File: config.mk
export PLATFORM = asap7
export DESIGN_NAME = decode_issue_scoreboard
export DESIGN_NICKNAME = d
export VERILOG_FILES = /design/src/rtl/decode_issue_scoreboard.sv
export SDC_FILE = /design/constraint.sdc
export NUM_CORES = 1
export LEC_CHECK = 0
export CAP_MARGIN = 20
export CORE_UTILIZATION = 53
export CORNER = TC
export CTS_CLUSTER_DIAMETER = 25
export DETAILED_ROUTE_END_ITERATION = 8
export DONT_BUFFER_PORTS = 1
export GPL_TIMING_DRIVEN = 0
export PLACE_DENSITY_LB_ADDON = 0.05
export SYNTH_ARGS = -nofsm -noshare
export SYNTH_HDL_FRONTEND = slang
export SYNTH_SLANG_ARGS = --single-unit
File: constraint.sdc
# times in ps, capacitances in fF
create_clock -name clk -period 860 [get_ports clk]
set_input_delay 0 -clock clk [delete_from_list [all_inputs] [get_ports clk]]
set_output_delay 0 -clock clk [all_outputs]
set_load 3 [all_outputs]
File: src/rtl/decode_issue_scoreboard.sv
// ============================================================================
// Module      : decode_issue_scoreboard
// Description : Decode-stage register-dependency scoreboard and issue control.
//               Optional writeback bypass: SCOREBOARD_WB_BYPASS_EN.
// Revision    : 1.0 - initial release
// ============================================================================
`default_nettype none

module decode_issue_scoreboard #(
    parameter int MAX_INFLIGHT = 4,
    parameter int CW           = 3
) (
    input  logic        clk,
    input  logic        rst,
    input  logic        dec_valid,
    input  logic [4:0]  dec_rs1,
    input  logic [4:0]  dec_rs2,
    input  logic [4:0]  dec_rd,
    input  logic        dec_use_rs1,
    input  logic        dec_use_rs2,
    input  logic        dec_wr_rd,
    output logic        issue_ready,
    input  logic        wb_valid,
    input  logic        wb_wren,
    input  logic [4:0]  wb_rd,
    input  logic        flush,
    output logic [31:0] pending_mask,
    output logic [3:0]  inflight,
    output logic [15:0] stall_cycles
);

    localparam logic [CW-1:0] c_cnt_max      = {CW{1'b1}};
    localparam logic [3:0]    c_max_inflight = 4'(MAX_INFLIGHT);

    logic [CW-1:0] r_cnt      [32];
    logic [CW-1:0] w_cnt_nxt  [32];
    logic [31:0]   r_pending_mask;
    logic [3:0]    r_inflight;
    logic [3:0]    w_inflight_nxt;
    logic [15:0]   r_stall_cycles;

    logic w_wb_wr;
    logic w_rs1_busy;
    logic w_rs2_busy;
    logic w_rs1_byp;
    logic w_rs2_byp;
    logic w_hazard;
    logic w_full;
    logic w_fire;

    assign w_wb_wr    = wb_valid & wb_wren & (wb_rd != 5'd0);
    assign w_rs1_busy = dec_use_rs1 & (dec_rs1 != 5'd0) & (r_cnt[dec_rs1] != '0);
    assign w_rs2_busy = dec_use_rs2 & (dec_rs2 != 5'd0) & (r_cnt[dec_rs2] != '0);

`ifdef SCOREBOARD_WB_BYPASS_EN
    // The last outstanding writer retiring now is visible through the
    // falling-edge register-file write, so it no longer blocks the read.
    assign w_rs1_byp = w_wb_wr & (wb_rd == dec_rs1) & (r_cnt[dec_rs1] == CW'(1));
    assign w_rs2_byp = w_wb_wr & (wb_rd == dec_rs2) & (r_cnt[dec_rs2] == CW'(1));
`else
    assign w_rs1_byp = 1'b0;
    assign w_rs2_byp = 1'b0;
`endif

    assign w_hazard    = (w_rs1_busy & ~w_rs1_byp) | (w_rs2_busy & ~w_rs2_byp);
    assign w_full      = (r_inflight == c_max_inflight) & ~wb_valid;
    assign issue_ready = ~w_hazard & ~w_full & ~flush;
    assign w_fire      = dec_valid & issue_ready;

    assign w_cnt_nxt[0] = '0;

    for (genvar n = 1; n < 32; n++) begin : g_cnt
        logic w_inc;
        logic w_dec;

        assign w_inc = w_fire & dec_wr_rd & (dec_rd == 5'(n));
        assign w_dec = w_wb_wr & (wb_rd == 5'(n));

        // A simultaneous increment and decrement nets to no change.
        assign w_cnt_nxt[n] = flush                                      ? '0 :
                              (w_inc & ~w_dec & (r_cnt[n] != c_cnt_max)) ? r_cnt[n] + CW'(1) :
                              (w_dec & ~w_inc & (r_cnt[n] != '0))        ? r_cnt[n] - CW'(1) :
                                                                           r_cnt[n];
    end

    assign w_inflight_nxt = flush                                            ? 4'd0 :
                            (w_fire & ~wb_valid & (r_inflight != 4'hF))      ? r_inflight + 4'd1 :
                            (wb_valid & ~w_fire & (r_inflight != 4'd0))      ? r_inflight - 4'd1 :
                                                                               r_inflight;

    always_ff @(posedge clk or posedge rst) begin
        if (rst) begin
            for (int i = 0; i < 32; i++) begin
                r_cnt[i] <= '0;
            end
            r_pending_mask <= '0;
            r_inflight     <= '0;
            r_stall_cycles <= '0;
        end else begin
            for (int i = 0; i < 32; i++) begin
                r_cnt[i]          <= w_cnt_nxt[i];
                r_pending_mask[i] <= (w_cnt_nxt[i] != '0);
            end
            r_inflight <= w_inflight_nxt;
            if (dec_valid && !issue_ready && (r_stall_cycles != 16'hFFFF)) begin
                r_stall_cycles <= r_stall_cycles + 16'd1;
            end
        end
    end

    assign pending_mask = r_pending_mask;
    assign inflight     = r_inflight;
    assign stall_cycles = r_stall_cycles;

endmodule

`default_nettype wire

File: asap7_excerpts/config.mk
# Some lines of asap7/config.mk
# A value set with ?= is a default, which the design's own settings replace.
export DONT_USE_CELLS          = *x1p*_ASAP7* *xp*_ASAP7*
export DONT_USE_CELLS          += SDF* ICG*
export PLACE_DENSITY ?= 0.60
export MIN_ROUTING_LAYER       ?= M2
export MIN_CLK_ROUTING_LAYER   ?= M4
export MAX_ROUTING_LAYER       ?= M7
File: asap7_excerpts/tech.lef
# Some lines of asap7/lef/asap7_tech_1x_201209.lef
LAYER M2
  TYPE ROUTING ;
  DIRECTION HORIZONTAL ;
  WIDTH 0.018 ;
  PITCH 0.045 0.036 ;
END M2
LAYER M3
  TYPE ROUTING ;
  DIRECTION VERTICAL ;
  PITCH 0.036 ;
  WIDTH 0.018 ;
END M3
LAYER M4
  TYPE ROUTING ;
  DIRECTION HORIZONTAL ;
  PITCH 0.048 ;
  WIDTH 0.024 ;
END M4
LAYER M5
  TYPE ROUTING ;
  DIRECTION VERTICAL ;
  PITCH 0.048 ;
  WIDTH 0.024 ;
END M5
LAYER M6
  TYPE ROUTING ;
  DIRECTION HORIZONTAL ;
  PITCH 0.064 ;
  WIDTH 0.032 ;
END M6
LAYER M7
  TYPE ROUTING ;
  DIRECTION VERTICAL ;
  PITCH 0.064 ;
  WIDTH 0.032 ;
  TYPE ROUTING ;
  DIRECTION VERTICAL ;
END M7
# Some lines of asap7/lef/asap7sc7p5t_28_R_1x_220121a.lef
SITE asap7sc7p5t
  CLASS CORE ;
  SIZE 0.054 BY 0.270 ;
END asap7sc7p5t
File: asap7_excerpts/setRC.tcl
# Some lines of asap7/setRC.tcl
# Resistance in kohm and capacitance in fF, per um of wire. Final timing uses extracted values instead.
set_layer_rc -layer M2 -resistance 4.62311E-02 -capacitance 1.84542E-01
set_layer_rc -layer M3 -resistance 3.63251E-02 -capacitance 1.53955E-01
set_layer_rc -layer M4 -resistance 2.03083E-02 -capacitance 1.89434E-01
set_layer_rc -layer M5 -resistance 1.93005E-02 -capacitance 1.71593E-01
set_layer_rc -layer M6 -resistance 1.18619E-02 -capacitance 1.76146E-01
set_layer_rc -layer M7 -resistance 1.25311E-02 -capacitance 1.47030E-01
set_wire_rc -signal -resistance 3.23151E-02 -capacitance 1.73323E-01
set_wire_rc -clock -resistance 5.13971E-02 -capacitance 1.44549E-01
File: asap7_excerpts/cells.lib
/* Parts of the Liberty data used for synthesis and timing (excerpt, values as in the source). It
   holds, for a selection of cell families, the type with the most instances after synthesis of the
   first run. Some cells of the worst setup path after synthesis of the first run are included.
   Delay tables are given for some arcs of that path, cut to the rows and columns near its slews and
   loads. Of an arc's conditions, only those that set its delay on the path are kept. The other
   tables are samples, cut to their first index points. All files have the units and conditions of
   the first. Everything else is left out. */
/* asap7/lib/NLDM/asap7sc7p5t_AO_RVT_TT_nldm_211120.lib.gz */
library (asap7sc7p5t_AO_RVT_TT_nldm_211120) {
  delay_model : table_lookup;
  capacitive_load_unit (1,ff);
  leakage_power_unit : "1pW";
  time_unit : "1ps";
  voltage_unit : "1V";
  input_threshold_pct_fall : 50;
  input_threshold_pct_rise : 50;
  nom_temperature : 25;
  nom_voltage : 0.7;
  output_threshold_pct_fall : 50;
  output_threshold_pct_rise : 50;
  slew_lower_threshold_pct_fall : 10;
  slew_lower_threshold_pct_rise : 10;
  slew_upper_threshold_pct_fall : 90;
  slew_upper_threshold_pct_rise : 90;
  operating_conditions (PVT_0P7V_25C) {
    process : 1;
    temperature : 25;
    voltage : 0.7;
  }
  lu_table_template (delay_template_7x7_x1) {
    variable_1 : input_net_transition;
    variable_2 : total_output_net_capacitance;
  }
  cell (AOI221x1_ASAP7_75t_R) {
    area : 0.20412;
    pin (Y) {
      direction : output;
      function : "(!A1 * !B1 * !C) + (!A1 * !B2 * !C) + (!A2 * !B1 * !C) + (!A2 * !B2 * !C)";
      timing () {
        related_pin : "B1";
        timing_sense : negative_unate;
        timing_type : combinational;
        when : "(A1 * !A2 * B2 * !C)";
        cell_fall (delay_template_7x7_x1) {
          index_1 ("5, 10, 20");
          index_2 ("2.88, 5.76");
          values ( \
            "25.727, 42.1558", \
            "27.2103, 43.7194", \
            "30.4407, 46.8272" \
          );
        }
      }
    }
    pin (A1) {
      direction : input;
      capacitance : 0.882277;
    }
    pin (A2) {
      direction : input;
      capacitance : 0.835462;
    }
    pin (B1) {
      direction : input;
      capacitance : 0.88196;
    }
    pin (B2) {
      direction : input;
      capacitance : 0.841105;
    }
    pin (C) {
      direction : input;
      capacitance : 0.869254;
    }
  }
}
/* asap7/lib/NLDM/asap7sc7p5t_INVBUF_RVT_TT_nldm_220122.lib.gz */
library (asap7sc7p5t_INVBUF_RVT_TT_nldm_211120) {
  lu_table_template (delay_template_7x7_x1) {
    variable_1 : input_net_transition;
    variable_2 : total_output_net_capacitance;
  }
  cell (BUFx3_ASAP7_75t_R) {
    area : 0.08748;
    pin (Y) {
      direction : output;
      function : "A";
      timing () {
        related_pin : "A";
        timing_sense : positive_unate;
        timing_type : combinational;
        cell_fall (delay_template_7x7_x1) {
          index_1 ("20, 40");
          index_2 ("2.88, 5.76, 11.52");
          values ( \
            "24.2364, 27.9728, 34.4761", \
            "30.5576, 34.4179, 41.1153" \
          );
        }
      }
    }
    pin (A) {
      direction : input;
      capacitance : 0.62959;
    }
  }
  cell (INVx1_ASAP7_75t_R) {
    area : 0.04374;
    leakage_power () {
      value : 51.1588;
    }
    pin (Y) {
      direction : output;
      function : "!A";
    }
    pin (A) {
      direction : input;
      capacitance : 0.619928;
    }
  }
}
/* asap7/lib/NLDM/asap7sc7p5t_OA_RVT_TT_nldm_211120.lib.gz */
library (asap7sc7p5t_OA_RVT_TT_nldm_211120) {
  lu_table_template (delay_template_7x7_x1) {
    variable_1 : input_net_transition;
    variable_2 : total_output_net_capacitance;
  }
  cell (OA33x2_ASAP7_75t_R) {
    area : 0.1458;
    pin (Y) {
      direction : output;
      function : "(A1 * B1) + (A1 * B2) + (A1 * B3) + (A2 * B1) + (A2 * B2) + (A2 * B3) + (A3 * B1) + (A3 * B2) + (A3 * B3)";
      timing () {
        related_pin : "A2";
        timing_sense : positive_unate;
        timing_type : combinational;
        when : "(!A1 * !A3 * B1 * !B2 * !B3)";
        cell_rise (delay_template_7x7_x1) {
          index_1 ("5, 10, 20, 40");
          index_2 ("1.44, 2.88, 5.76");
          values ( \
            "25.4435, 29.2978, 35.8772", \
            "26.7622, 30.6166, 37.1838", \
            "29.1851, 33.0291, 39.6004", \
            "33.6645, 37.5279, 44.1072" \
          );
        }
      }
    }
    pin (A1) {
      direction : input;
      capacitance : 0.515753;
    }
    pin (A2) {
      direction : input;
      capacitance : 0.48583;
    }
    pin (A3) {
      direction : input;
      capacitance : 0.550441;
    }
    pin (B1) {
      direction : input;
      capacitance : 0.548862;
    }
    pin (B2) {
      direction : input;
      capacitance : 0.529477;
    }
    pin (B3) {
      direction : input;
      capacitance : 0.585068;
    }
  }
}
/* asap7/lib/NLDM/asap7sc7p5t_SEQ_RVT_TT_nldm_220123.lib */
library (asap7sc7p5t_SEQ_RVT_TT_nldm_220123) {
  lu_table_template (delay_template_7x7) {
    variable_1 : input_net_transition;
    variable_2 : total_output_net_capacitance;
  }
  power_lut_template (passive_power_template_7x1) {
    variable_1 : input_transition_time;
  }
  cell (DFFASRHQNx1_ASAP7_75t_R) {
    area : 0.37908;
    leakage_power () {
      value : 288.555;
    }
    pin (QN) {
      direction : output;
      function : "IQN";
      timing () {
        related_pin : "CLK";
        timing_sense : non_unate;
        timing_type : rising_edge;
        cell_rise (delay_template_7x7) {
          index_1 ("5, 10");
          index_2 ("2.88, 5.76");
          values ( \
            "65.0016, 79.1087", \
            "66.7304, 80.8384" \
          );
        }
      }
    }
    pin (CLK) {
      direction : input;
      capacitance : 0.462899;
      internal_power () {
        when : "(!D * !RESETN * !SETN * !QN)";
        rise_power (passive_power_template_7x1) {
          index_1 ("5, 10");
          values ( \
            "0.267014, 0.264108" \
          );
        }
      }
    }
    pin (D) {
      direction : input;
      capacitance : 0.561679;
    }
    pin (RESETN) {
      direction : input;
      capacitance : 0.73979;
    }
    pin (SETN) {
      direction : input;
      capacitance : 1.07945;
    }
    ff (IQN,IQNN) {
      clear : "!SETN";
      clocked_on : "CLK";
      next_state : "!D";
      preset : "!RESETN";
    }
  }
}
/* asap7/lib/NLDM/asap7sc7p5t_SIMPLE_RVT_TT_nldm_211120.lib.gz */
library (asap7sc7p5t_SIMPLE_RVT_TT_nldm_211120) {
  lu_table_template (delay_template_7x7_x1) {
    variable_1 : input_net_transition;
    variable_2 : total_output_net_capacitance;
  }
  power_lut_template (power_template_7x7_x1) {
    variable_1 : input_transition_time;
    variable_2 : total_output_net_capacitance;
  }
  cell (AND3x1_ASAP7_75t_R) {
    area : 0.08748;
    leakage_power () {
      value : 100.76;
    }
    pin (Y) {
      direction : output;
      function : "(A * B * C)";
      timing () {
        related_pin : "B";
        timing_sense : positive_unate;
        timing_type : combinational;
        cell_rise (delay_template_7x7_x1) {
          index_1 ("20, 40, 80");
          index_2 ("0.72, 1.44, 2.88");
          values ( \
            "26.3619, 30.0796, 36.5231", \
            "30.2558, 34.1009, 40.6426", \
            "36.0929, 39.9638, 46.6283" \
          );
        }
      }
    }
    pin (A) {
      direction : input;
      capacitance : 0.589755;
    }
    pin (B) {
      direction : input;
      capacitance : 0.553015;
    }
    pin (C) {
      direction : input;
      capacitance : 0.55229;
    }
  }
  cell (OR3x1_ASAP7_75t_R) {
    area : 0.08748;
    leakage_power () {
      value : 98.7865;
    }
    pin (Y) {
      direction : output;
      function : "(A) + (B) + (C)";
      internal_power () {
        related_pin : "C";
        rise_power (power_template_7x7_x1) {
          index_1 ("5, 10, 20");
          index_2 ("0.72, 1.44, 2.88");
          values ( \
            "0.0965984, 0.10064, 0.104127", \
            "0.0930368, 0.0970033, 0.101123", \
            "0.0893297, 0.0924312, 0.0958207" \
          );
        }
      }
    }
    pin (A) {
      direction : input;
      capacitance : 0.591509;
    }
    pin (B) {
      direction : input;
      capacitance : 0.553062;
    }
    pin (C) {
      direction : input;
      capacitance : 0.553348;
    }
  }
  cell (OR4x1_ASAP7_75t_R) {
    area : 0.10206;
    pin (Y) {
      direction : output;
      function : "(A) + (B) + (C) + (D)";
      timing () {
        related_pin : "C";
        timing_sense : positive_unate;
        timing_type : combinational;
        cell_fall (delay_template_7x7_x1) {
          index_1 ("40, 80");
          index_2 ("1.44, 2.88");
          values ( \
            "46.9748, 53.553", \
            "53.1594, 59.9944" \
          );
        }
      }
    }
    pin (A) {
      direction : input;
      capacitance : 0.596175;
    }
    pin (B) {
      direction : input;
      capacitance : 0.551855;
    }
    pin (C) {
      direction : input;
      capacitance : 0.547777;
    }
    pin (D) {
      direction : input;
      capacitance : 0.567232;
    }
  }
}
---- Yosys cells after proc, flatten, opt, wreduce, memory -nomap -nowiden ----
Cells that the tools add are included.
operators by class
  $add $sub $neg .......................... 65
  reduce and logical (&&, ||, !) cells .... 72
  muxes and demuxes ....................... 102
  bitwise logic cells ..................... 271
  eq/ne operators ......................... 96
  $lt $le $gt $ge ......................... 2
operators with widths
  kind                                                  number
  2-to-1 mux 3 bit                                      97
  AND 1 bit                                             201
  nonzero test 3 bit                                    65
  equality test 5 bit (second input constant)           32
  adder 3 x 1 -> 3 bit (second input constant)          31
  != test 3 bit (second input constant)                 31
  subtractor 3 x 1 -> 3 bit (second input constant)     31
  equality test 5 x 4 -> 1 bit (second input constant)  16
  inverter 1 bit                                        67
  equality test 5 x 3 -> 1 bit (second input constant)  8
  binary-select mux 3 bit (select 5 bit)                2
  equality test 5 x 2 -> 1 bit (second input constant)  4
  adder 16 x 1 -> 16 bit (second input constant)        1
  != test 16 bit (second input constant)                1
  nonzero test 5 bit                                    3
  >= comparator 6 bit (second input constant)           2
  2-to-1 mux 4 bit                                      3
  inverter 5 -> 6 bit                                   2
  equality test 5 x 1 -> 1 bit (second input constant)  2
  adder 4 x 1 -> 4 bit (second input constant)          1
  equality test 4 x 3 -> 1 bit (second input constant)  1
  != test 4 bit (second input constant)                 1
  nonzero test 4 bit                                    1
  subtractor 4 x 1 -> 4 bit (second input constant)     1
  other kinds (3)                                       4
word-level totals
  bits of input ports ..................... 29
  register bits after elaboration ......... 144
  output and inout port bits .............. 53
  logic and storage cells ................. 642

---- Logic depth before layout (Yosys ltp) ----
Gate-level depths: netlist of the first run.
  depth after elaboration ................. 20
  depth in mapped cells ................... 14
  depth with buffers taken out ............ 11

---- Worst setup path before layout of the first run ----
No wires, ideal clock.
  path kind ............................... reg-to-reg
  start ................................... register r_cnt[57] in the netlist's numbering
  end ..................................... register r_cnt[25] in the netlist's numbering
  cell stages (with the launch flop) ...... 12
  data required time ...................... 831.4 ps
  library setup time ...................... 28.6 ps
  arrival time ............................ 431.9 ps
  clock period less this slack ............ 460.4 ps
  path slack .............................. 399.6 ps
  path buffers ............................ 1
  cells stage by stage .................... DFFASRHQNx1 > AND3x1 > OA33x2 > OA211x2 > AO221x1 > AOI221x1 > OR4x1 > BUFx3 > OR3x1 > OR4x1 > OA211x2 > AOI21x1
RTL lines
  what                              RTL line  text
  start: declaration                35        logic [CW-1:0] r_cnt [32];
  start signal: indexed assignment  101       r_cnt[i] <= w_cnt_nxt[i];

---- Worst setup path after layout of the first run ----
  start ................................... register r_cnt[53] in the netlist's numbering
  end ..................................... register r_inflight[3], in the netlist inflight[3]
between the ends
  word-level cells in the longest chain between the ends .. 14
  elaborated cells on any way between the ends .. 23
  those cells by class .................... 8 x mux; 12 x bitwise; 3 x reduce/logical
RTL lines
  what                                                           RTL line  text
  binary-select mux 3 bit (select 5 bit) (on tied branches)      52, 53
  2-to-1 mux 3 bit (on tied branches) (2 in a row)               52, 53
  nonzero test 3 bit (on tied branches)                          52, 53
  AND 1 bit (on tied branches)                                   52, 53
  bitwise OR 1 bit (*)                                           65        assign w_hazard = (w_rs1_busy & ~w_rs1_byp) | (w_rs2_busy & ~w_rs2_byp);
  inverter 1 bit (*)                                             67        assign issue_ready = ~w_hazard & ~w_full & ~flush;
  AND 1 bit (*) (2 in a row)                                     67
  AND 1 bit (*)                                                  68        assign w_fire = dec_valid & issue_ready;
  AND 1 bit / inverter 1 bit (equally long branches)             87, 88
  AND 1 bit (on tied branches)                                   87, 88
  2-to-1 mux 4 bit / AND 1 bit (equally long branches)           87, 88
  2-to-1 mux 4 bit / nonzero test 3 bit (equally long branches)  -
  end signal: assignment                                         104       r_inflight <= w_inflight_nxt;
  end: declaration                                               38        logic [3:0] r_inflight;
Every way passes the cells marked *; elsewhere a longest branch is shown, timed or not. The select of a mux whose other input is x is not followed.
A chain may end at the register's enable or synchronous reset.

---- Use of the excerpt's cells after synthesis of the first run ----
cells by type
  cell type                      number  area of all instances (um^2)
  INVx1                          181     7.917
  DFFASRHQNx1                    144     54.588
  OR3x1                          119     10.410
  AND3x1                         106     9.273
  OR4x1                          53      5.409
  BUFx3                          14      1.225
  AOI221x1                       6       1.225
  OA33x2                         5       0.729
  types not in the excerpt (38)  859     88.238
  total                          1,487   179.013

---- Cell delays on the worst setup path before layout of the first run ----
No wires, ideal clock.
launch
  path kind ............................... reg-to-reg
  clock arrival at the launching flip-flop .. 0.0 ps
arcs
  cell type    pins     edge in and out  input transition (ps)  fanout  load (fF)  arc delay (ps)  arrival at the output (ps)
  DFFASRHQNx1  CLK->QN  rise->rise       0.0                    8       4.51       71.3            71.3
  AND3x1       B->Y     rise->rise       52.9                   2       1.07       34.0            105.3
  OA33x2       A2->Y    rise->rise       16.7                   1       0.39       25.6            130.9
  OA211x2      B->Y     rise->rise       8.7                    1       0.52       25.2            156.0
  AO221x1      B1->Y    rise->rise       10.4                   2       1.39       28.1            184.1
  AOI221x1     B1->Y    rise->fall       19.2                   6       3.14       31.7            215.8
  OR4x1        C->Y     fall->fall       52.3                   4       2.35       53.1            268.9
  BUFx3        A->Y     fall->fall       25.7                   10      5.68       29.7            298.5
  OR3x1        A->Y     fall->fall       17.6                   7       4.68       44.9            343.5
  OR4x1        D->Y     fall->fall       37.6                   1       0.39       40.7            384.1
  OA211x2      B->Y     fall->fall       11.8                   1       1.11       36.5            420.6
  AOI21x1      A1->Y    fall->rise       14.5                   1       0.56       11.2            431.9
end of the path
  arrival time ............................ 431.9 ps
  data required time ...................... 831.4 ps
  path slack .............................. 399.6 ps

==> results.md, run 1 <==
Yosys:
- The cell area after technology mapping is 179 um2.
- Sequential elements use 30.5% of the synthesized area.
- The synthesized netlist contains 46 unique library cells.
- The count of synthesis-stage warnings from yosys is 1.
- The average cell area after synthesis is about 0.12 um2.
- By area the synthesized netlist is led by DFFASRHQNx1 (30%), OR3x1 (5.8%), AND3x1 (5.2%).
- For this run, the leading register cell type out of synthesis is DFFASRHQNx1.
- The proportion of synthesized flip-flops having asynchronous set or reset is 100%.
- Summed over all instances, the cell type with the most area after synthesis is DFFASRHQNx1.
- The synthesis-stage register bit count is approximately 140.
- The fraction of post-synthesis cell area in the top cell type by area is 30.5%.
- Synthesis handed over a netlist of 1,487 instances.

Worst setup path:
- The kind of start point of the critical path is a flop.
- STA puts the critical path data arrival time at around 600 ps.
- The class of the most critical setup path is flop to flop.
- Along the worst path, the maximum fanout reaches 10.
- The data required time at the worst endpoint is approximately 930 ps.
- The critical path endpoint category is a flop.

CTS:
- The TritonCTS clock tree is built.
- Clock latency on the worst-skew pair, taken at its later pin, is 89 ps.
- Clock tree synthesis inserted a total of 17 buffers.
- The clock drives between 100 and 150 sinks.
- The clock transition time at the flip-flop clock pins of the worst setup and hold paths is 16 ps.
- The count of instances resized after the clock tree is built is 0.
- The number of H-tree levels is 4.
- The maximum root-to-sink buffer count is 2.
- In this run the clock root is driven by a BUFx4.

Placement:
- The total placed cells including tap cells is 1,766.
- The placer's final routability congestion estimate is 0.654.
- The HPWL after detailed placement is 3490 um.
- The count of input and output buffers is 0.

Floorplanning:
- The width of the die is 20.4 um.
- The floorplan step set the die height to 20.4 um.
- Once the floorplan was initialized, standard cells occupied 54.1% of the core.
- During I/O placement, the number of pins put on the boundary was a little over 80.
- The total area inside the core boundary comes to 331 um2.
- The die covers 415 um2.
- The placement row count is 67.

Drt:
- The initial DRC count is 370.
- The routed layout has 15.1k vias.
- The DRC violation count after routing is 0.
- In this run the remaining antenna-violating nets after routing total 0.
- Summed over all layers, the routed wires come to 4770 um.
- The number of search-and-repair iterations in the first detailed-routing pass is 4.
- The mean routed wirelength per cell is between 2 and 3 um.
- The average via count per standard cell is 8.21.

GRT:
- The wire length of the first global-routing pass is 7080 um.
- The combined global-route utilization of all metal layers is 13.8%.
- Global routing finished with a remaining overflow of 0.
- The via count of the first global-routing pass is 13.0k.
- The largest net degree at the start of global routing is 57.

Timing:
- At the pin with the least slew margin, the transition time is roughly 190 ps.
- The max-slew violation total from the final report is 0.
- The final critical-path share of the clock period is 62.0%.
- Summed over all failing endpoints, the final setup total negative slack is 0 ps.
- The clock arrives with 6.67 ps of skew.
- The smallest clock period supported by the final layout is computed as around 530 ps.
- The final count of hold timing violations came to 0.
- The relative slew slack is around two fifths.
- The peak clock frequency supported by timing is 1870 MHz.
- Setup repair after global routing left no endpoint under its margin.
- Setup violations remaining at the end of the flow were counted as 0.

Run status:
- The flow ran to the end, and the final reports show no timing, DRC or antenna violations.

Cells and area:
- The number of antenna diodes in the final layout is 0.
- The number of standard cells in the layout, taps in and fillers out is about 1.8k.
- The number of inserted filler cells in the final layout is 1,893.
- The final-stage net count is 1,720.
- The area growth from synthesis to layout is 10.6%.
- Of the cells placed in the final design, the portion with a size suffix greater than 1 is 28.1%.
- The core occupancy in the finished layout is 59.8%.

Pwr:
- For this design the static power due to leakage is 171 nW.
- IR analysis of the VDD net gives a maximum drop of about 1.5 mV.
- The total power consumption of the routed design is 441 uW.
- The total power divided by cell area is about 2200 nW/um2.

Min path:
- The kind of path behind the tightest hold check is input pin to asynchronous set/reset pin.

Flow run:
- The number of maximum-capacitance violations is 0.
final timing paths:
kind / slack (ps) / to / start / depth (start not counted)
max in group asynchronous: 712 / r_cnt[72] / rst / 6
setup reg to reg: 327 / inflight[3] / r_cnt[53] / 12
setup / recovery: 327 / inflight[3] / r_cnt[53] / 12
hold reg to reg: 77 / r_cnt[11] / r_cnt[11] / 1
min in group clk: 7 / r_cnt[92] / dec_rd[4] / 6
hold / removal: 4 / r_cnt[22] / rst / 5
where the power goes:
group / internal (mW) / switching (mW) / leakage, nW / total [mW]
Clock: 0.103 / 0.0863 / 7.15 / 0.189
Combinational: 0.0427 / 0.0738 / 143 / 0.117
Sequential: 0.126 / 0.00881 / 20.7 / 0.135
critical path: stages, from the launching register on:
cell and delay (ps):
DFFASRHQNx1 80, AND3x1 42, OA33x2 29, OA211x2 26, AO221x1 30, AO221x1 38, AND4x1 66, BUFx2 53
NAND2x1 30, OR4x1 41, OA211x2 37, OAI22x1 13, BUFx2 23
per-stage QoR:
step	worst slack [ps]	hold WS, ps	instance area (um2)
after floorplan	400	40.2	185
after global placement	340	45.1	189
after detailed placement	353	4.54	190
after CTS	335	0.433	198
after global routing	320	2.82	198
final	327	4.49	198
logic make-up (layout without fill, tap and decap cells):
group                    Yosys count  after routing  share of synthesized area (%)
XOR/XNOR                          23             23                           2.10
other                              2            145                         0.0489
AO/OA/AOI/OAI                    342            342                           21.9
flip-flops                       144            144                           30.5
buffers and inverters            291            365                           9.33
adder cells (fa/ha/maj)           15             15                           1.10
AND/OR/NAND/NOR                  670            670                           35.1
synth_stat cells, drive strengths merged (2+ instances only):
library cell and count:
INV 183, DFFASRHQN 144, OR3 119, BUF 108
AND3 106, AO21 92, NAND2 90, AND2 80
NOR2 80, OA21 77, OR4 54, AND4 53
AOI21 47, OA211 42, OR2 38, OAI21 20
XNOR2 19, OR5 17, MAJ 15, AND5 14
AOI211 12, AO32 10, NOR3 10, OA31 10
NAND3 9, AO221 8, AOI221 6, OA33 5
OAI22 4, XOR2 4, OA22 3, AO22 2
AO33 2
layout by cell type (no fill, tap or decap), types with 3 or more instances in the layout:
cell type	instances
AOI21x1	47
AOI211x1	12
NAND3x1	8
AO221x1	8
OR4x1	53
XNOR2x1	5
AND2x2	79
XNOR2x2	14
AO21x1	92
NAND2x1	90
MAJx2	15
AND3x1	106
BUFx6f	7
AND5x1	14
NOR3x1	10
XOR2x2	4
AO32x1	10
OAI22x1	4
BUFx10	18
BUFx2	127
NOR2x1	80
BUFx3	14
OA21x2	77
OR2x2	37
OR3x1	119
OR5x1	17
INVx1	180
INVx4	7
OA33x2	5
OA211x2	42
OAI21x1	20
OA22x2	3
OA31x2	10
AND4x1	53
AOI221x1	6
DFFASRHQNx1	144
TIEHIx1	144
registers in the layout (all words and copies together), names as in the netlist:
| signal | flops |
|---|---|
| r_cnt | 93 |
| stall_cycles | 16 |
| pending_mask | 31 |
| inflight | 4 |
per-layer routing:
metal | share of wire (%) | wire length, um | GRT usage (%)
M2 | 34 | 1640 | 31.7
M3 | 49 | 2340 | 27.9
M4 | 13 | 610 | 3.81
M5 | 3.8 | 181 | 3.91
M6 | 0 | 0 | 0
M7 | 0 | 0 | 0
layout make-up:
cell class	count	area (um2)	share of cell area (%)
tie cells	145	6.34	3.20
multi-input cells	1050	108	54.3
well taps	134	3.91	1.97
clock inverters	10	0.933	0.471
repair buffers	42	3.79	1.91
inverters	183	8.08	4.08
flip-flops and latches	144	54.6	27.6
plain buffers	108	8.68	4.38
clock buffers	22	4.10	2.07
repair_timing:
action	CTS	global route
hold buffers	40	0
setup endpoints to repair	0	0
endpoints found under the hold margin	195	0
setup buffers	0	0
Note: power is estimated with default switching activity, not from simulation.
==> run 2: changes to the inputs <==
==> constraint.sdc (replaced) <==
# times in ps, capacitances in fF
create_clock -name clk -period 460 [get_ports clk]
set_input_delay 0 -clock clk [delete_from_list [all_inputs] [get_ports clk]]
set_output_delay 0 -clock clk [all_outputs]
set_load 3 [all_outputs]
==> run 2 against run 1 <==
  * The flow now finishes with violations (negative setup slack)
  * Global-route usage grew 0.37 points
  * Clock skew increased by 1.1 ps
  * Combinational power is 100% higher
  * Cell count rose by 5.1%
  * Design area grew 7.0%
==> results.md, run 2 (synthesis results as in run 1) <==
Drt:
- After detailed routing, the number of remaining DRC violations is 0.
- In the final routing, the length of wire on M2 measures between 1500 and 2000 um.
- The first TritonRoute pass finished after 4 iterations.
- Wire segments on M3 add up to 2440 um in the final route.
- The mean routed wirelength per cell is 2.56 um.
- The initial DRC count is 436.
- The average via count per standard cell is 8.01.
- Wires add up to 4930 um.
- The post-route antenna net violation count is 0.
- The total via count in the routed design is 15.5k.
- In the detailed route, the total length drawn on M4 is 694 um.

Cells and area:
- The library cell used most frequently in the layout, excluding fill and tap cells, is INVx1.
- The post-route cell area is 212 um2.
- The post-route netlist has 33.3% of its cells at a drive strength greater than 1.
- At the end of the flow, the number of nets in the layout was 1,813.
- Compared with the post-synthesis result, the final layout area differs by 18.4%.
- The number of flip-flops in the largest register is 93.
- Counting flops per register, the top entry is r_cnt.
- The number of antenna diodes in the final layout is 0.
- In the layout the commonest cells are INVx1 (180), DFFASRHQNx1 (144), TIEHIx1 (144).

Timing:
- The slew at the pin closest to its max-slew limit is 237 ps.
- Setup violations remaining at the end of the flow were counted as between 70 and 80.
- Headroom to the max-slew limit came out at 25.8%.
- The peak clock frequency supported by timing is 2050 MHz.
- The max-slew violation total from the final report was 0.
- The total negative slack is -804 ps.
- The post-route clock skew is 7.78 ps.
- The final critical-path share of the clock period is 106%.
- The routed design could run at a clock period as short as 487 ps.
- Setup slack on the critical path of the routed design comes to -27.0 ps.
- The final count of hold timing violations came to 0.
- Setup repair after global routing could not meet its margin everywhere.

GRT:
- The via count of the first global-routing pass is 13.4k.
- Global routing finished with a remaining overflow of 0.
- The largest net degree at the start of global routing is 53.
- Global routing used between 10% and 20% of the available tracks across all layers.
- The first global-routing pass estimated 7260 um of wire.

Floorplanning:
- The core box area is 331 um2.
- The number of top-level pins is about 80.
- The floorplan step defined a die boundary enclosing 415 um2.
- The overall die height is 20.4 um.
- Once the floorplan was initialized, standard cells occupied between 50% and 60% of the core.
- The width of the die is 20.4 um.
- The placement row count is 67.

Worst setup path:
- The largest driver fanout on the critical path is 8.
- Traced cell by cell, the critical path runs through BUFx3 -> NAND3x1 -> NAND3x1 -> OA211x2 -> AO221x1 -> AOI221x1 -> OR4x2 -> BUFx6f -> OR4x2 -> XOR2x2 -> AND3x1 -> OR4x1.
- The worst setup path is captured at a flop.
- The endpoint arrival time on the critical path is between 500 and 600 ps.
- The data required time at the worst endpoint is 529 ps.
- The kind of start point of the critical path is a flop.
- In this design, the stage delay of the slowest critical-path cell is 68 ps.
- The standard cell with the maximum stage delay on the critical path is OR4x2.
- The critical path is of the flop to flop type.

Pwr:
- Dividing total power by cell area gives a power density of 4050 nW/um2.
- The worst voltage drop across the vdd grid is 2.60 mV.
- The analysis attributes to cell leakage a power of 200 nW.

Run status:
- The flow ran to the end, but the final reports show violations.
- The checks that failed: negative setup slack.

CTS:
- For the worst-skew pair, the clock arrives at the later sink with an insertion delay of 92 ps.
- Clock-pin slew was measured on the worst setup and hold paths at just over 20 ps.
- No sink is reached through more buffers than the 2 on the longest clock path.
- CTS built an H-tree with a depth of 4.
- The TritonCTS clock tree is built.
- Clock tree synthesis inserted a total of 17 buffers.
- The number of sinks on the clock net is approximately 140.
- In this run the clock root is driven by a BUFx4.

Placement:
- The HPWL after detailed placement is 3470 um.
- The placer's final routability congestion estimate is 0.629.
- During placement, the flow inserted port buffers numbering 0.
- Once placement finished, the instance area stood at 190 um2.
- The pre-CTS setup slack is -52.7 ps.

Min path:
- In this run the worst hold path is classified as input pin to flop.

Flow run:
- The number of maximum-capacitance violations is 0.
-- run 2: cell count changes in the layout (fill, tap and decap cells not counted), moves of 5 or more --
cell    change
AND3x1     -10
AND3x2      +5
AND3x4      +5
BUFx2      -47
BUFx3     +110
BUFx6f     +24
OR3x1       -5
OR3x2       +5
-- run 2: final timing paths --
path / start / end / slack (ps) / depth (start not counted)
hold / removal: dec_rd[4] / r_cnt[24] / 4 / 5
setup reg to reg: r_cnt[28] / r_cnt[21] / -27 / 12
max in group asynchronous: rst / r_cnt[87] / 304 / 6
min in group asynchronous: rst / r_cnt[51] / 5 / 5
setup / recovery: r_cnt[28] / r_cnt[21] / -27 / 12
hold reg to reg: inflight[3] / inflight[3] / 74 / 1
-- run 2: power breakdown --
part	switching [mW]	internal, mW
registers	0.0168	0.236
clock network	0.180	0.189
logic	0.143	0.0927
-- run 2: per-stage QoR --
| step | total power [mW] | hold WS (ps) | util (%) | cells |
|---|---|---|---|---|
| 2_1_floorplan | 0.430 | 40.2 | - | 1630 |
| 3_3_place_gp | 0.459 | 43.8 | 57.1 | 1764 |
| 3_5_place_dp | 0.462 | 5.92 | 57.4 | 1766 |
| 4_1_cts | 0.850 | 0.301 | 63.1 | 1907 |
| 5_1_grt | 0.882 | 1.31 | 64.0 | 1931 |
| 6_report | 0.857 | 3.65 | 64.0 | 1931 |
-- run 2: area by class of cell --
cell class              count  area (um2)
clock inverters            13        2.67
inverters                 183        8.16
repair buffers            137        13.1
plain buffers             106        10.1
well taps                 134        3.91
multi-input cells        1050         109
flip-flops and latches    144        54.6
clock buffers              19        3.78
tie cells                 145        6.34
fillers                  1863         119
-- run 2: what timing repair did --
item                       4_1_cts  5_1_grt
hold endpoints to repair       204        1
pin swaps                       60       45
hold buffers                    32        1
setup endpoints to repair      117       90
setup buffers                   75       24
gates resized for setup         91       23
cloned                           3        2
-- run 2: per-layer routing --
| layer | up-vias | GRT usage, % | share of wire [%] |
|---|---|---|---|
| M2 | 8409 | 32.3 | 33 |
| M4 | 118 | 4.35 | 14 |
| M5 | 12 | 3.44 | 2.8 |
| M6 | 4 | 0 | 0.14 |
| M3 | 1249 | 28.8 | 49 |
| M1 | 5668 | - | - |
| M7 | - | 0.328 | 0.26 |
-- run 2: worst max-delay path: cells and delay by family (launching register included) --
family / cells / cell delay (ps)
AO/OA/AOI/OAI: 3 / 102
buffers and inverters: 2 / 55
XOR/XNOR: 1 / 38
AND/OR/NAND/NOR: 6 / 206
flip-flops: 1 / 56
==> run 3: changes to the inputs <==
--- a/config.mk
+++ b/config.mk
@@ -6,7 +6,7 @@
 export NUM_CORES = 1
 export LEC_CHECK = 0
 export CAP_MARGIN = 20
-export CORE_UTILIZATION = 53
+export CORE_UTILIZATION = 50
 export CORNER = TC
 export CTS_CLUSTER_DIAMETER = 25
 export DETAILED_ROUTE_END_ITERATION = 8
==> run 3 against run 2 <==
  * Maximum frequency up 0.81%
  * Global-route usage down 0.35 points
  * The flow still finishes with violations (negative setup slack)
  * Critical endpoint is now r_cnt[69]
  * Non-clock buffer count up 47
  * Largest power group unchanged
==> results.md, run 3 (synthesis results as in run 1) <==
CTS:
- The cell chosen for the clock root is BUFx4.
- After clock tree synthesis, the clock-pin slew on the worst setup and hold paths is 17 ps.
- For the worst-skew pair, the clock arrives at the later sink with an insertion delay of 91 ps.
- The clock tree synthesis step divided the H-tree into 4 levels.
- TritonCTS created 17 clock buffers.
- The TritonCTS clock tree is built.
- The clock passes through at most 2 buffers.
- The number of sinks on the clock net is 144.

Cells and area:
- Fill cells in the final layout number 2,081.
- Summing all multi-input logic gate instances after layout gives 110 um2.
- The top cell types in the final layout, fill and taps aside, are INVx1 (179), BUFx3 (153), DFFASRHQNx1 (144), TIEHIx1 (144), OR3x1 (115).
- The core occupancy in the finished layout is 61.9%.
- The finished cells cover 217 um2.
- The top register by number of flip-flops is r_cnt.
- Summing all flip-flop and latch instances after layout gives 54.6 um2.
- The finished layout holds about 2k standard cells, fillers aside.
- The antenna diode count is 0.
- The area growth from synthesis to layout is 21.5%.
- Leaving out fill and tap cells, the most frequent cell in the layout is INVx1.
- The post-route netlist has 35.3% of its cells at a drive strength greater than 1.
- The register with the most flip-flops in the layout has 93 of them.
- The final-stage net count is 1,860.

Pwr:
- In this run the power density over the cells is between 4000 and 5000 nW/um2.
- The leakage component of the power is 216 nW.
- The design draws 874 uW.
- VDD sags by at most 2.13 mV.

Floorplanning:
- The die covers 438 um2.
- In this run the standard cell core region covers 351 um2.
- The floorplan has ~70 rows.
- The die is 20.9 um tall.
- In this run the count of I/O pins placed on the die edge is 82.
- For this configuration, the core starts out at a cell density of 51.0%.
- The floorplan step set the die width to 20.9 um.

GRT:
- The first global-routing pass estimated between 7000 and 8000 um of wire.
- Global routing finished with a remaining overflow of 0.
- The via count of the first global-routing pass is 13.4k.
- The combined global-route utilization of all metal layers is about 14%.
- The largest net degree at the start of global routing is 55.

Drt:
- The total length of routed wires is 5230 um.
- For this block, the initial DRC count from the detailed router was between 400 and 500.
- After detailed routing, the number of vias per cell comes to 8.05.
- For this run, the detailed router's first-pass iteration total came to 6.
- The DRC violation count after routing is 0.
- After detailed routing, the average wire length per cell comes to roughly 2.6 um.
- Detailed routing inserted a total of 16.0k vias.
- The count of nets left with antenna violations once routing finished came out at 0.

Worst setup path:
- The data required time at the worst endpoint is 527 ps.
- STA classifies the critical path endpoint as a flop.
- The largest driver fanout on the critical path is 6.
- The critical path is of the flop to flop type.
- The startpoint identified for the worst register-to-register timing path is r_cnt[60].
- The number of cell instances on the worst register-to-register path is 13.
- The kind of start point of the critical path is a flop.
- For the worst setup path, the data arrival time is approximately 550 ps.
- In this run the worst setup path begins at r_cnt[60].

Run status:
- The run finished, with violations left.
- The final reports fail on negative setup slack.

Timing:
- The final critical path takes up 105% of the cycle.
- The minimum clock period is between 400 and 500 ps.
- The relative slew slack is 24.2%.
- Summed over all failing endpoints, the final setup total negative slack is -728 ps.
- The final count of hold timing violations is 0.
- For the pin with the worst max-slew slack, the measured transition is around 240 ps.
- Derived from the worst setup path, the maximum achievable clock frequency is 2070 MHz.
- Setup violations remaining at the end of the flow were counted as a little under 80.
- Setup slack on the critical path of the routed design comes to -23.0 ps.
- For the final database, setup skew stands at roughly 7.5 ps.
- The max-slew violation total from the final report is 0.
- Setup repair after global routing could not meet its margin everywhere.
- Hold is met by 4.39 ps.

Min path:
- The source of the worst hold timing path is dec_rd[2].
- The number of cells on the worst hold path is 5.
- The kind of path behind the tightest hold check is input pin to flop.

Flow run:
- The tool flagged a number of max-cap violations equal to 0.

Placement:
- Including well taps, the total number of placed cells is about 1.8k.
- Port buffering added 0 buffers.
- The HPWL after detailed placement is 3540 um.
- Routability-driven placement finished with a final weighted congestion of between 0.6 and 0.7.
- The pre-CTS setup slack is -50.5 ps.
- In this run the cell area measured after placement is 190 um2.
## run 3: changes by cell type in the layout (fill, tap and decap cells not counted), moves of 2 or more
cell | before | now
BUFx3 | 124 | 153
BUFx6f | 31 | 48
AND2x2 | 78 | 74
AND2x4 | 2 | 6
CKINVDCx5p33 | 4 | 1
INVx5 | 2 | 5
AND5x1 | 13 | 11
AND5x2 | 1 | 3
BUFx10 | 18 | 20
BUFx12f | 3 | 5
## run 3: timing repair
action | in CTS | in global routing
endpoints found under the setup margin | 116 | 97
gates resized for setup | 94 | 66
hold buffers | 34 | 1
endpoints found under the hold margin | 204 | 1
setup buffers | 70 | 79
gates cloned | 3 | 3
pin swaps | 62 | 108
## run 3: final timing paths
check / endpoint / slack (ps)
min in group asynchronous: r_cnt[51] / 10
setup / recovery: r_cnt[69] / -23
setup reg to reg: r_cnt[69] / -23
hold reg to reg: inflight[3] / 74
max in group asynchronous: r_cnt[87] / 301
hold / removal: r_cnt[24] / 4
## run 3: power breakdown
part / leakage, nW / total (mW) / internal (mW) / switching [mW]
Clock: 7.65 / 0.378 / 0.203 / 0.175
Combinational: 187 / 0.244 / 0.0974 / 0.146
Sequential: 20.7 / 0.252 / 0.236 / 0.0166
Total: 216 / 0.874 / 0.536 / 0.338
## run 3: final cells by class
class,count,share of cell area [%]
repair buffers,190,8.36
clock buffers,21,1.92
clock inverters,11,0.711
flip-flops and latches,144,25.1
tie cells,145,2.92
plain buffers,100,4.82
inverters,183,3.76
well taps,138,1.85
multi-input cells,1050,50.6
## run 3: worst max-delay path, stage by stage, from the launching register on
cell and delay [ps]:
DFFASRHQNx1 55, BUFx3 20, AND3x2 34, OA211x2 29
OR4x1 16, AO221x1 30, AOI221x1 42, OR5x1 74
BUFx6f 31, OR3x1 34, BUFx6f 24, OR3x1 28
AO21x1 22, AOI21x1 13
## run 3: metal layers
metal	global-route usage, %	routed length (um)
M2	31.9	1820
M5	3.42	154
M6	0	3
M7	0	0
M3	28.0	2580
M4	4.18	676
